**src/rtl/sequence_generator_serial.sv**
```systemverilog
// Serial pattern transmitter.
// Sends a fixed PAT_W-bit pattern MSB-first, one bit per clock, repeated
// rep_cnt times with IDLE_GAP idle cycles between repetitions. Every output
// is a flop fed from the next-state logic, so there is no combinational
// path from any input to any output.
module sequence_generator_serial #(
    parameter int                PAT_W    = 4,
    parameter logic [PAT_W-1:0]  PATTERN  = 4'b1011,
    parameter int                CNT_W    = 8,
    parameter int                IDLE_GAP = 0
) (
    input  logic             clk,
    input  logic             rst,
    input  logic             start,
    input  logic [CNT_W-1:0] rep_cnt,
    input  logic             abort,
    output logic             out,
    output logic             out_valid,
    output logic             last,
    output logic             busy,
    output logic             done
);

    localparam int IDX_W = (PAT_W > 1) ? $clog2(PAT_W) : 1;

    localparam logic [IDX_W-1:0] TOP_IDX  = IDX_W'(PAT_W - 1);
    localparam logic [IDX_W-1:0] IDX_ONE  = IDX_W'(1);
    localparam logic [CNT_W-1:0] REP_ONE  = CNT_W'(1);
    localparam logic [3:0]       GAP_LOAD = 4'(IDLE_GAP - 1);
    localparam bit               HAS_GAP  = (IDLE_GAP > 0);

    typedef enum logic [1:0] {
        IDLE  = 2'd0,
        SHIFT = 2'd1,
        GAP   = 2'd2,
        DONE  = 2'd3
    } state_t;

    state_t             state, state_n;
    // bit_idx is the pattern position currently being driven on out.
    logic [IDX_W-1:0]   bit_idx, bit_idx_n;
    // reps_left includes the repetition currently on the wire.
    logic [CNT_W-1:0]   reps_left, reps_left_n;
    // gap_cnt counts remaining idle cycles after the current one.
    logic [3:0]         gap_cnt, gap_cnt_n;
    logic               out_n, out_valid_n, last_n, busy_n, done_n;

    // Pattern bit at a given position; isolated so the shift index math
    // stays readable.
    function automatic logic pat_bit(input logic [IDX_W-1:0] idx);
        return PATTERN[idx];
    endfunction

    // Next-state and next-output logic; outputs describe the state being
    // entered so they appear registered on the following cycle.
    always_comb begin
        state_n     = state;
        bit_idx_n   = bit_idx;
        reps_left_n = reps_left;
        gap_cnt_n   = gap_cnt;
        out_n       = 1'b0;
        out_valid_n = 1'b0;
        last_n      = 1'b0;

        unique case (state)
            IDLE: begin
                if (start && !abort) begin
                    reps_left_n = rep_cnt;
                    if (rep_cnt != '0) begin
                        state_n     = SHIFT;
                        bit_idx_n   = TOP_IDX;
                        out_n       = pat_bit(TOP_IDX);
                        out_valid_n = 1'b1;
                    end else begin
                        state_n = DONE;
                    end
                end
            end

            SHIFT: begin
                if (abort) begin
                    state_n     = IDLE;
                    bit_idx_n   = '0;
                    reps_left_n = '0;
                    gap_cnt_n   = '0;
                end else if (bit_idx == '0) begin
                    // End of one repetition: finish, idle gap, or reload.
                    if (reps_left == REP_ONE) begin
                        state_n = DONE;
                    end else begin
                        reps_left_n = reps_left - REP_ONE;
                        if (HAS_GAP) begin
                            state_n   = GAP;
                            gap_cnt_n = GAP_LOAD;
                        end else begin
                            bit_idx_n   = TOP_IDX;
                            out_n       = pat_bit(TOP_IDX);
                            out_valid_n = 1'b1;
                        end
                    end
                end else begin
                    bit_idx_n   = bit_idx - IDX_ONE;
                    out_n       = pat_bit(bit_idx - IDX_ONE);
                    out_valid_n = 1'b1;
                    // Flag the final bit as it is loaded into the out flop.
                    last_n      = (bit_idx == IDX_ONE) && (reps_left == REP_ONE);
                end
            end

            GAP: begin
                if (abort) begin
                    state_n     = IDLE;
                    bit_idx_n   = '0;
                    reps_left_n = '0;
                    gap_cnt_n   = '0;
                end else if (gap_cnt == '0) begin
                    state_n     = SHIFT;
                    bit_idx_n   = TOP_IDX;
                    out_n       = pat_bit(TOP_IDX);
                    out_valid_n = 1'b1;
                end else begin
                    gap_cnt_n = gap_cnt - 4'd1;
                end
            end

            DONE: begin
                // abort and start are both ignored here; done always completes.
                state_n     = IDLE;
                bit_idx_n   = '0;
                reps_left_n = '0;
                gap_cnt_n   = '0;
            end

            default: begin
                state_n = IDLE;
            end
        endcase

        busy_n = (state_n != IDLE);
        done_n = (state_n == DONE);
    end

    // State, counters and output flops; reset returns everything to idle.
    always_ff @(posedge clk) begin
        if (rst) begin
            state     <= IDLE;
            bit_idx   <= '0;
            reps_left <= '0;
            gap_cnt   <= '0;
            out       <= 1'b0;
            out_valid <= 1'b0;
            last      <= 1'b0;
            busy      <= 1'b0;
            done      <= 1'b0;
        end else begin
            state     <= state_n;
            bit_idx   <= bit_idx_n;
            reps_left <= reps_left_n;
            gap_cnt   <= gap_cnt_n;
            out       <= out_n;
            out_valid <= out_valid_n;
            last      <= last_n;
            busy      <= busy_n;
            done      <= done_n;
        end
    end

endmodule

```
**config.mk**
```make
export PLATFORM = asap7
export DESIGN_NAME = sequence_generator_serial
export DESIGN_NICKNAME = d
export VERILOG_FILES = /design/src/rtl/sequence_generator_serial.sv
export SDC_FILE = /design/constraint.sdc
export NUM_CORES = 1
export LEC_CHECK = 0
export BUFFER_PORTS_ARGS = -buffer_cell BUFx2_ASAP7_75t_R
export CORE_ASPECT_RATIO = 2
export CORE_MARGIN = 0.75
export CORE_UTILIZATION = 52
export CORNER = WC
export DETAILED_ROUTE_END_ITERATION = 7
export PLACE_DENSITY = 0.77
export SLEW_MARGIN = 10
export SYNTH_ARGS = -nofsm -noshare
export SYNTH_HDL_FRONTEND = slang
export SYNTH_SLANG_ARGS = --single-unit
```
**constraint.sdc**
```tcl
# times in ps, capacitances in fF
create_clock -name clk -period 420 [get_ports clk]
set_clock_uncertainty 15 [all_clocks]
set_input_delay 42 -clock clk [delete_from_list [all_inputs] [get_ports clk]]
set_output_delay 42 -clock clk [all_outputs]
set_load 0.5 [all_outputs]
```
* Word-level counts from Yosys, hierarchy flattened
Index checks and enable logic that the tools add are counted.
** Storage, ports and cells
- Word-level logic and storage cells :: 81
- Output and inout bits :: 5
- Register bits after elaboration :: 21
** Cells by class
- Reductions and logical operators :: 13
- Equal/unequal tests :: 15
- Magnitude comparators :: 1
- $add $sub $neg :: 3
- Muxes and demuxes :: 39
- Bitwise gates (word level) :: 1
** Operator list (count)
- $mux W8 :: 5
- $pmux W8 S4 :: 1
- $mux W2 :: 14
- $pmux W2 S4 :: 2
- $mux W4 :: 3
- $ne A3 B3 Y1 const B :: 4
- $pmux W4 S3 :: 1
- $mux W1 :: 10
- $eq A8 B1 Y1 const B :: 1
- $ne A2 B2 Y1 const B :: 4
- $reduce_and A4 Y1 :: 2
- $reduce_bool A8 Y1 :: 1
- $sub A8 B1 Y8 const B :: 1
- $eq A2 B2 Y1 const B :: 3
- $pmux W1 S3 :: 2
- $eq A2 B1 Y1 const B :: 2
- $logic_not A2 Y1 :: 2
- $logic_not A4 Y1 :: 1
- $ne A4 B4 Y1 const B :: 1
- $reduce_or A4 Y1 :: 1
- $sub A4 B1 Y4 const B :: 1
- $lt A2 B3 Y1 const B :: 1
- $reduce_and A3 Y1 :: 1
- $reduce_bool A3 Y1 :: 1
- 6 further kinds :: 7

* Longest topological paths before layout
Gate-level depths: netlist of the first run.
- Depth in word-level cells :: 6
- Mapped depth :: 7

* Least setup slack after synthesis of the first run
No wires, ideal clock.
- Path kind :: register to register
- Start point :: reg reps_left[4]
- End point :: reg reps_left[0]
- Cell stages (with the launch flop) :: 7
- Required time :: 397.1 ps
- Buffers on the path :: 2
- Slack :: -35.3 ps
- Clock period less this slack :: 455.3 ps
- Arrival :: 432.3 ps
- Setup time :: 7.9 ps
- Cells stage by stage :: DFFHQNx1 -> AND3x4 -> AND5x2 -> AOI211x1 -> BUFx6f -> OA211x2 -> BUFx6f
** Between the ends
- Cells in the longest elaborated chain, start to end :: 3
** Ends and longest elaborated chain
- from (decl) :: RTL line 43 : logic [CNT_W-1:0] reps_left, reps_left_n;
- from (signal assigned) :: RTL line 158 : reps_left <= reps_left_n;
- $eq A8 B1 Y1 :: RTL line 88 : if (reps_left == REP_ONE) begin
- $ne A3 B3 Y1 (no source line)
- $reduce_and A4 Y1 (no source line)
Every way passes these cells.
A chain may end at the register's enable or synchronous reset.

* Final worst setup path of the first run
- Start point :: reg reps_left[5]
- End point :: reg reps_left[0]
Same word-level chain as after synthesis.

==> impl_metrics.json, run 1 <==
{
  "drc": 0,
  "drive_above_1_share": 0.4024,
  "netlist.area_leader.share": 0.3226,
  "io_pins": 17,
  "cp.required_ps": 457,
  "ant_nets": 0,
  "synth_compound_area_frac": 0.3395,
  "final_nets": 182,
  "yosysSeqAreaShare": 0.3226,
  "drt-vias-per-instance": 6.489,
  "crit_type": "reg2reg",
  "synth_top_area_cell": "DFFHQNx1",
  "cts_num_sinks": 21,
  "track_usage": 0.08692,
  "slowest_stage": "DFFHQNx1",
  "synthFlopType": "DFFHQNx1",
  "n_antenna_cell": 0,
  "path_max_fanout": 15,
  "synth_comb_area_leader": "compound AO/OA/AOI/OAI gates",
  "port_buffers": 16,
  "ys_ff_latch": 21,
  "total_power_uw": 105.7,
  "wl_per_cell_um": 1.693,
  "initialDrtViolationCount": 40,
  "n_fill_cell": 212,
  "synth_area_leaders": "DFFHQNx1 (32%), AO32x1 (7.4%), OA21x2 (6.5%)",
  "cts_buffers": 3,
  "cts_tree": "built",
  "clkSlewWorstSetupHoldPaths_ps": 59,
  "rsz0062_at_grt": "no",
  "status": "finished clean",
  "setup_ws_ps": 15.18,
  "worst_pin_slew_ps": 132.2,
  "syn_nets": 164,
  "relSlewSlack": 0.5868,
  "wl_um": 391,
  "yosys-top-cells-count": "DFFHQNx1 (21), INVx1 (18), AO32x1 (12), OA21x2 (12), AO21x1 (9)",
  "grt_pass1_wl_um": 640,
  "ys_types": 31,
  "finalCriticalPeriod_ps": 404.8,
  "area_delta_synth_final_pct": 14.90,
  "synthXorXnorAreaFrac": 0.008449,
  "yosysMostFrequentCell": "DFFHQNx1",
  "synthArstFlopShare": 0,
  "firstDrtPassIters": 2,
  "die_y_um": 10.04,
  "clk_latency_ps": 72,
  "power.density_nw_per_um2": 4845,
  "fmax_mhz": 2470,
  "cts-htree-levels": 1,
  "avgSynthCellArea_um2": 0.1249,
  "core-area_um2": 35.71,
  "drv_cap": 0,
  "clk_path_buf_depth": 2,
  "ir_drop_mv": 1.898,
  "syn_inst": 152,
  "p_leak_uw": 0.2493,
  "die_area_um2": 57.97,
  "yosys_warnings": 1,
  "cp.arrival_ps": 442,
  "clockRootBuffer": "BUFx2",
  "synthAdderAreaFrac": 0,
  "startpoint_type": "flop",
  "start_util": 0.5316,
  "grt_remaining_overflow": 0,
  "hold_viol": 0,
  "grt_max_degree": 16,
  "period_share": 0.9639,
  "cpPeakStageDelay_ps": 101,
  "end_kind": "flop",
  "gp_congestion": 0.5206,
  "grt_pass1_vias": 1461,
  "rows": 31,
  "hold_slack_ps": 3.310,
  "dp_hpwl_um": 313.4,
  "slew_violations": 0,
  "path_cells": "AND3x4 -> AND5x2 -> AOI211x1 -> BUFx3 -> NAND2x1 -> OA211x2",
  "syn_area_um2": 18.98,
  "route.vias.total": 1499,
  "cts_hold_buf": 0,
  "post-place-ws_ps": 18.16,
  "yosys.area_share.simple": 0.1966,
  "fp.dieW_um": 5.772,
  "hold_class": "in2reg",
  "setup_viol": 0
}
sequential cells by signal, summed over array words and instances (netlist names):
name	flops
gap_cnt	4
state	2
bit_idx	2
out	1
reps_left	8
busy	1
last	1
done	1
out_valid	1
where the power goes:
part	internal, µW	switching, µW
Clock	13.6	14.9
Sequential	49.4	2.25
Combinational	12.3	13.1
Total	75.2	30.2
timing repair:
item / in CTS / in global routing
endpoints found under the setup margin: 0 / 6
setup buffers: 0 / 2
gates resized for setup: 0 / 1
cells by family (layout without fill, tap and decap cells):
kind of cell	after synthesis	in the layout
AO/OA/AOI/OAI	56	56
XOR/XNOR	1	1
buffers and inverters	36	53
flip-flops	21	21
AND/OR/NAND/NOR	38	38
critical path: cells and delay by family, from the launching register on:
family,cells,cell delay [ps]
buf+inv,1,58
flops,1,101
simple gates,3,137
compound gates,2,72
routing by layer:
layer,wire [µm],global-route usage,vias to the layer above,share of wire
M1,-,-,577,-
M5,17,0.03223,0,0.043
M6,0,0,0,0
M7,0,0,-,0
M4,22,0.01384,20,0.056
M3,237,0.2249,96,0.61
M2,113,0.1410,806,0.29
final cells by class:
| class | count | area [µm²] | share of cell area |
|---|---|---|---|
| inverters | 19 | 0.9040 | 0.04144 |
| clock buffers | 4 | 0.4228 | 0.01939 |
| well taps | 62 | 1.808 | 0.08289 |
| flip-flops and latches | 21 | 6.124 | 0.2807 |
| repair buffers | 30 | 2.202 | 0.1009 |
| multi-input cells | 95 | 10.35 | 0.4746 |
through the flow:
step	cells	instance area [µm²]	utilization	TNS, ps
floorplan	152	19.10	-	-89.77
CTS	229	21.65	0.6064	0
global placement	225	21.23	0.5945	0
finish	231	21.81	0.6109	0
detailed placement	225	21.23	0.5945	0
global route	231	21.81	0.6109	0
placed cells by master, fill, tap and decap left out, types with 6 or more instances in the layout:
cell type  count
AND3x1         7
AO32x1        12
AND2x2         6
INVx1         16
NOR2x1         7
DFFHQNx1      21
BUFx2         32
AO21x1         9
OA21x2        12
final timing paths:
path	startpoint	cells after the start	slack (ps)	to
worst max-delay path	reps_left[5]$_SDFFE_PP0P_	6	15	reps_left[0]$_SDFFE_PP0P_
worst min-delay path	rep_cnt[7]	4	3	reps_left[7]$_SDFFE_PP0P_
worst max register to register	reps_left[5]$_SDFFE_PP0P_	6	15	reps_left[0]$_SDFFE_PP0P_
worst min register to register	gap_cnt[3]$_SDFFE_PP0P_	2	75	gap_cnt[3]$_SDFFE_PP0P_
Power figures use the tool's default switching activity.
==> run 2, diff against run 1 <==
CORE_UTILIZATION = 58   (was 52)
PLACE_DENSITY = 0.81   (was 0.77)
clock period = 415 ps   (was 420 ps; I/O delays follow)
==> run 2 against run 1 <==
- cell count down 1.3%
- total power is 0.55% higher
- critical path depth unchanged
- sequential share of layout area about the same
- clock-buffer cell count is the same
- critical endpoint unchanged
- worst setup slack worse by 6.9 ps
- global-route usage rose by 0.67 points
- maximum frequency is 0.47% lower
- clock power is essentially flat
- hold slack improved by 4.6 ps
==> impl_metrics.json, run 2 (synthesized netlist as in run 1, its figures left out) <==
{
  "gp_congestion": 0.5389,
  "cts-htree-levels": 1,
  "finalCriticalPeriod_ps": 406.7,
  "io_pins": 17,
  "hold_class": "in2reg",
  "ir_drop_mv": 1.835,
  "slew_violations": 0,
  "core-area_um2": 31.29,
  "cts_hold_buf": 0,
  "track_usage": 0.09361,
  "power.density_nw_per_um2": 4878,
  "firstDrtPassIters": 4,
  "route.vias.total": 1431,
  "clockRootBuffer": "BUFx2",
  "period_share": 0.9801,
  "clkSlewWorstSetupHoldPaths_ps": 58,
  "cts_tree": "built",
  "final_nets": 183,
  "die_area_um2": 53.18,
  "dp_hpwl_um": 301.3,
  "p_leak_uw": 0.2521,
  "grt_max_degree": 16,
  "grt_remaining_overflow": 0,
  "wl_um": 374,
  "setup_viol": 0,
  "die_y_um": 9.590,
  "drt-vias-per-instance": 6.276,
  "area_delta_synth_final_pct": 14.75,
  "cts_setup_buffers": 0,
  "initialDrtViolationCount": 59,
  "cp.required_ps": 450,
  "total_power_uw": 106.3,
  "wl_per_cell_um": 1.640,
  "worst_pin_slew_ps": 146.4,
  "rows": 29,
  "grt_pass1_wl_um": 592,
  "relSlewSlack": 0.5426,
  "crit_type": "reg2reg",
  "startpoint_type": "flop",
  "stdcell_count": 228,
  "end_kind": "flop",
  "hold_viol": 0,
  "path_max_fanout": 15,
  "tns_ps": 0,
  "top_regs": "reps_left (8), gap_cnt (4)",
  "clk_latency_ps": 71,
  "cts_buffers": 3,
  "drive_above_1_share": 0.4000,
  "clk_path_buf_depth": 2,
  "place_inst": 223,
  "fmax_mhz": 2459,
  "fp.dieW_um": 5.545,
  "top_register": "reps_left",
  "rsz0062_at_grt": "no",
  "cts_num_sinks": 21,
  "n_antenna_cell": 0,
  "grt_pass1_vias": 1397,
  "ctsResizeCount": 0,
  "layout_common_cells": "BUFx2 (33), DFFHQNx1 (21), INVx1 (16)",
  "layout_commonest_cell": "BUFx2",
  "drc": 0,
  "ant_nets": 0,
  "start_util": 0.6067,
  "drv_cap": 0,
  "status": "finished clean",
  "largest_register_ff_count": 8,
  "cp.arrival_ps": 442,
  "port_buffers": 16
}
-- run 2: cell count changes in the layout (fill, tap and decap cells not counted) --
cell and delta:
BUFx2 +1, BUFx5 +1, AND3x2 -1, BUFx3 -1, AND3x1 +1
-- run 2: through the flow --
stage,cell area [µm²],utilization,setup WS [ps],hold slack (ps)
after floorplan,19.10,-,-23.57,48.27
after global placement,21.29,0.6803,21.88,77.75
after detailed placement,21.29,0.6803,13.05,78.54
after CTS,21.71,0.6938,5.609,5.923
after global routing,21.78,0.6962,0.6626,6.232
final,21.78,0.6962,8.273,7.864
-- run 2: path summary, 6_finish.rpt --
check                                 start                        end  slack [ps]  cells after the start
hold / removal                   rep_cnt[7]  reps_left[7]$_SDFFE_PP0P_           8                      4
setup reg to reg  reps_left[6]$_SDFFE_PP0P_  reps_left[0]$_SDFFE_PP0P_           8                      6
hold reg to reg     gap_cnt[3]$_SDFFE_PP0P_    gap_cnt[3]$_SDFFE_PP0P_          75                      2
setup / recovery  reps_left[6]$_SDFFE_PP0P_  reps_left[0]$_SDFFE_PP0P_           8                      6
-- run 2: where the power goes --
group / leakage (µW) / internal (µW) / switching (µW)
logic: 0.189 / 12.4 / 13.0
clock network: 0.00707 / 13.7 / 14.6
registers: 0.0560 / 50.0 / 2.37
total: 0.252 / 76.1 / 29.9
-- run 2: worst max-delay path: stages (launching register included) --
cell and delay, ps:
DFFHQNx1 105, AND3x4 51, AND5x2 58, AOI211x1 29, BUFx5 60, NAND2x1 25, OA211x2 40
-- run 2: final cells by class --
type	instances	area, µm²
Sequential cell	21	6.124
Inverter	19	0.9040
Fill cell	183	9.506
Timing Repair Buffer	31	2.304
Multi-Input combinational cell	95	10.34
Clock buffer	4	0.4228
Tap cell	58	1.691
-- run 2: routing by layer --
| layer | track usage | wire [µm] |
|---|---|---|
| M2 | 0.1391 | 99 |
| M3 | 0.2474 | 232 |
| M4 | 0.01634 | 26 |
| M5 | 0.03648 | 15 |
| M6 | 0 | 0 |
| M7 | 0 | 0 |
==> run 3, diff against run 2 <==
CORE_ASPECT_RATIO = not set   (was 2)
CORE_UTILIZATION = 60   (was 58)
CTS_BUF_LIST = BUFx4_ASAP7_75t_R BUFx8_ASAP7_75t_R   (was not set)
PLACE_DENSITY = 0.83   (was 0.81)
==> run 3 against run 2 <==
- worst setup slack better by 4.3 ps
- maximum frequency is 1.1% higher
- cell count is 8.3% lower
- critical path depth is 1 lower
- combinational power hardly changed
- hold slack worse by 1.9 ps
- register-to-register slack better by 4 ps
- routed wire length is 7.2% lower
- critical path type unchanged
- sequential cell count stayed put
- final area is 2.9% lower
==> impl_metrics.json, run 3 (synthesized netlist as in run 1, its figures left out) <==
{
  "firstDrtPassIters": 4,
  "post-place-ws_ps": 18.84,
  "path_max_fanout": 8,
  "slowest_stage": "DFFHQNx1",
  "relSlewSlack": 0.5853,
  "setup_ws_ps": 12.59,
  "clockRootBuffer": "BUFx4",
  "path_cells": "BUFx2 -> OR3x1 -> AOI21x1 -> OA21x2 -> OA21x2",
  "wl_per_cell_um": 1.660,
  "cts-htree-levels": 1,
  "crit_path_frequent_cell": "OA21x2",
  "hold_class": "in2reg",
  "final_nets": 182,
  "start_util": 0.6260,
  "rows": 20,
  "gp_congestion": 0.5306,
  "crit_family": "flip-flops",
  "fp.dieW_um": 7.124,
  "cp.required_ps": 456,
  "dp_hpwl_um": 266.1,
  "track_usage": 0.09029,
  "ctsResizeCount": 0,
  "cts_num_sinks": 21,
  "period_share": 0.9697,
  "drive_above_1_share": 0.3964,
  "slew_violations": 0,
  "finalCriticalPeriod_ps": 402.4,
  "startpoint_type": "flop",
  "grt_max_degree": 16,
  "ant_nets": 0,
  "place_inst": 204,
  "stdcell_count": 209,
  "power.density_nw_per_um2": 4975,
  "clk_latency_ps": 75,
  "grt_pass1_vias": 1396,
  "p_leak_uw": 0.2476,
  "top_regs": "reps_left (8), gap_cnt (4)",
  "route.vias.total": 1513,
  "fmax_mhz": 2485,
  "cts_buffers": 3,
  "n_antenna_cell": 0,
  "area_delta_synth_final_pct": 11.37,
  "largest_register_ff_count": 8,
  "wl_um": 347,
  "layout_commonest_cell": "BUFx2",
  "die_y_um": 7.124,
  "grt_pass1_wl_um": 591,
  "port_buffers": 16,
  "cp.arrival_ps": 444,
  "clk_path_buf_depth": 2,
  "io_pins": 17,
  "cts_tree": "built",
  "rsz0062_at_grt": "no",
  "hold_viol": 0,
  "crit_type": "reg2reg",
  "top_register": "reps_left",
  "setup_viol": 0,
  "status": "finished clean",
  "end_kind": "flop",
  "grt_remaining_overflow": 0,
  "worst_pin_slew_ps": 132.7,
  "hold_slack_ps": 5.981,
  "ir_drop_mv": 3.263,
  "clkSlewWorstSetupHoldPaths_ps": 35,
  "initialDrtViolationCount": 39,
  "cp_num_buf_inv": 1,
  "layout_common_cells": "BUFx2 (29), DFFHQNx1 (21), INVx1 (16)",
  "drc": 0,
  "cpPeakStageDelay_ps": 114,
  "tns_ps": 0,
  "die_area_um2": 50.75,
  "drv_cap": 0,
  "core-area_um2": 30.33,
  "drt-vias-per-instance": 7.239
}
==> run 3: cell types whose count changed in the layout (fill, tap and decap cells not counted), sizes merged <==
| cell | previous run | this run |
|---|---|---|
| BUF | 35 | 34 |
==> run 3: timing repair <==
action                                 in CTS  in global routing
hold buffers                                1                  0
endpoints found under the hold margin       3                  0
setup buffers                               0                  0
==> run 3: report_power, final <==
group / internal (µW) / switching (µW) / total [µW]
clock: 13.6 / 13.8 / 27.3
sequential: 50.1 / 1.91 / 52.1
combinational: 12.4 / 13.1 / 25.7
==> run 3: worst paths after layout <==
kind                          endpoint  slack [ps]  depth (start not counted)                     from
max                     out$_SDFF_PP0_          13                          5      state[0]$_SDFF_PP0_
min reg2reg    gap_cnt[3]$_SDFFE_PP0P_          76                          2  gap_cnt[3]$_SDFFE_PP0P_
min          reps_left[7]$_SDFFE_PP0P_           6                          4               rep_cnt[7]
max reg2reg             out$_SDFF_PP0_          13                          5      state[0]$_SDFF_PP0_
==> run 3: through the flow <==
step	cell area (µm²)	utilization	total power, µW
2_1_floorplan	19.10	-	76.19
3_3_place_gp	20.66	0.6813	78.71
3_5_place_dp	20.66	0.6813	79.12
4_1_cts	21.14	0.6971	105.3
5_1_grt	21.14	0.6971	108.5
6_report	21.14	0.6971	105.2
==> run 3: area by class of cell <==
class	count	area [µm²]
inverter	19	0.9040
timing repair buffer	30	2.202
clock buffer	4	0.4082
tap	40	1.166
sequential	21	6.124
multi-input combinational	95	10.34
fill	161	9.185
==> run 3: routing by layer <==
metal | global-route usage | vias up | wire length [µm]
M5 | 0.01913 | 0 | 9
M7 | 0 | - | 0
M2 | 0.1989 | 784 | 125
M1 | - | 577 | -
M6 | 0 | 0 | 0
M4 | 0.02689 | 18 | 41
M3 | 0.1907 | 134 | 171
==> run 3: worst min-delay path: stages <==
cell and delay (ps):
BUFx2 24, INVx1 13, OA33x2 29, AOI21x1 12
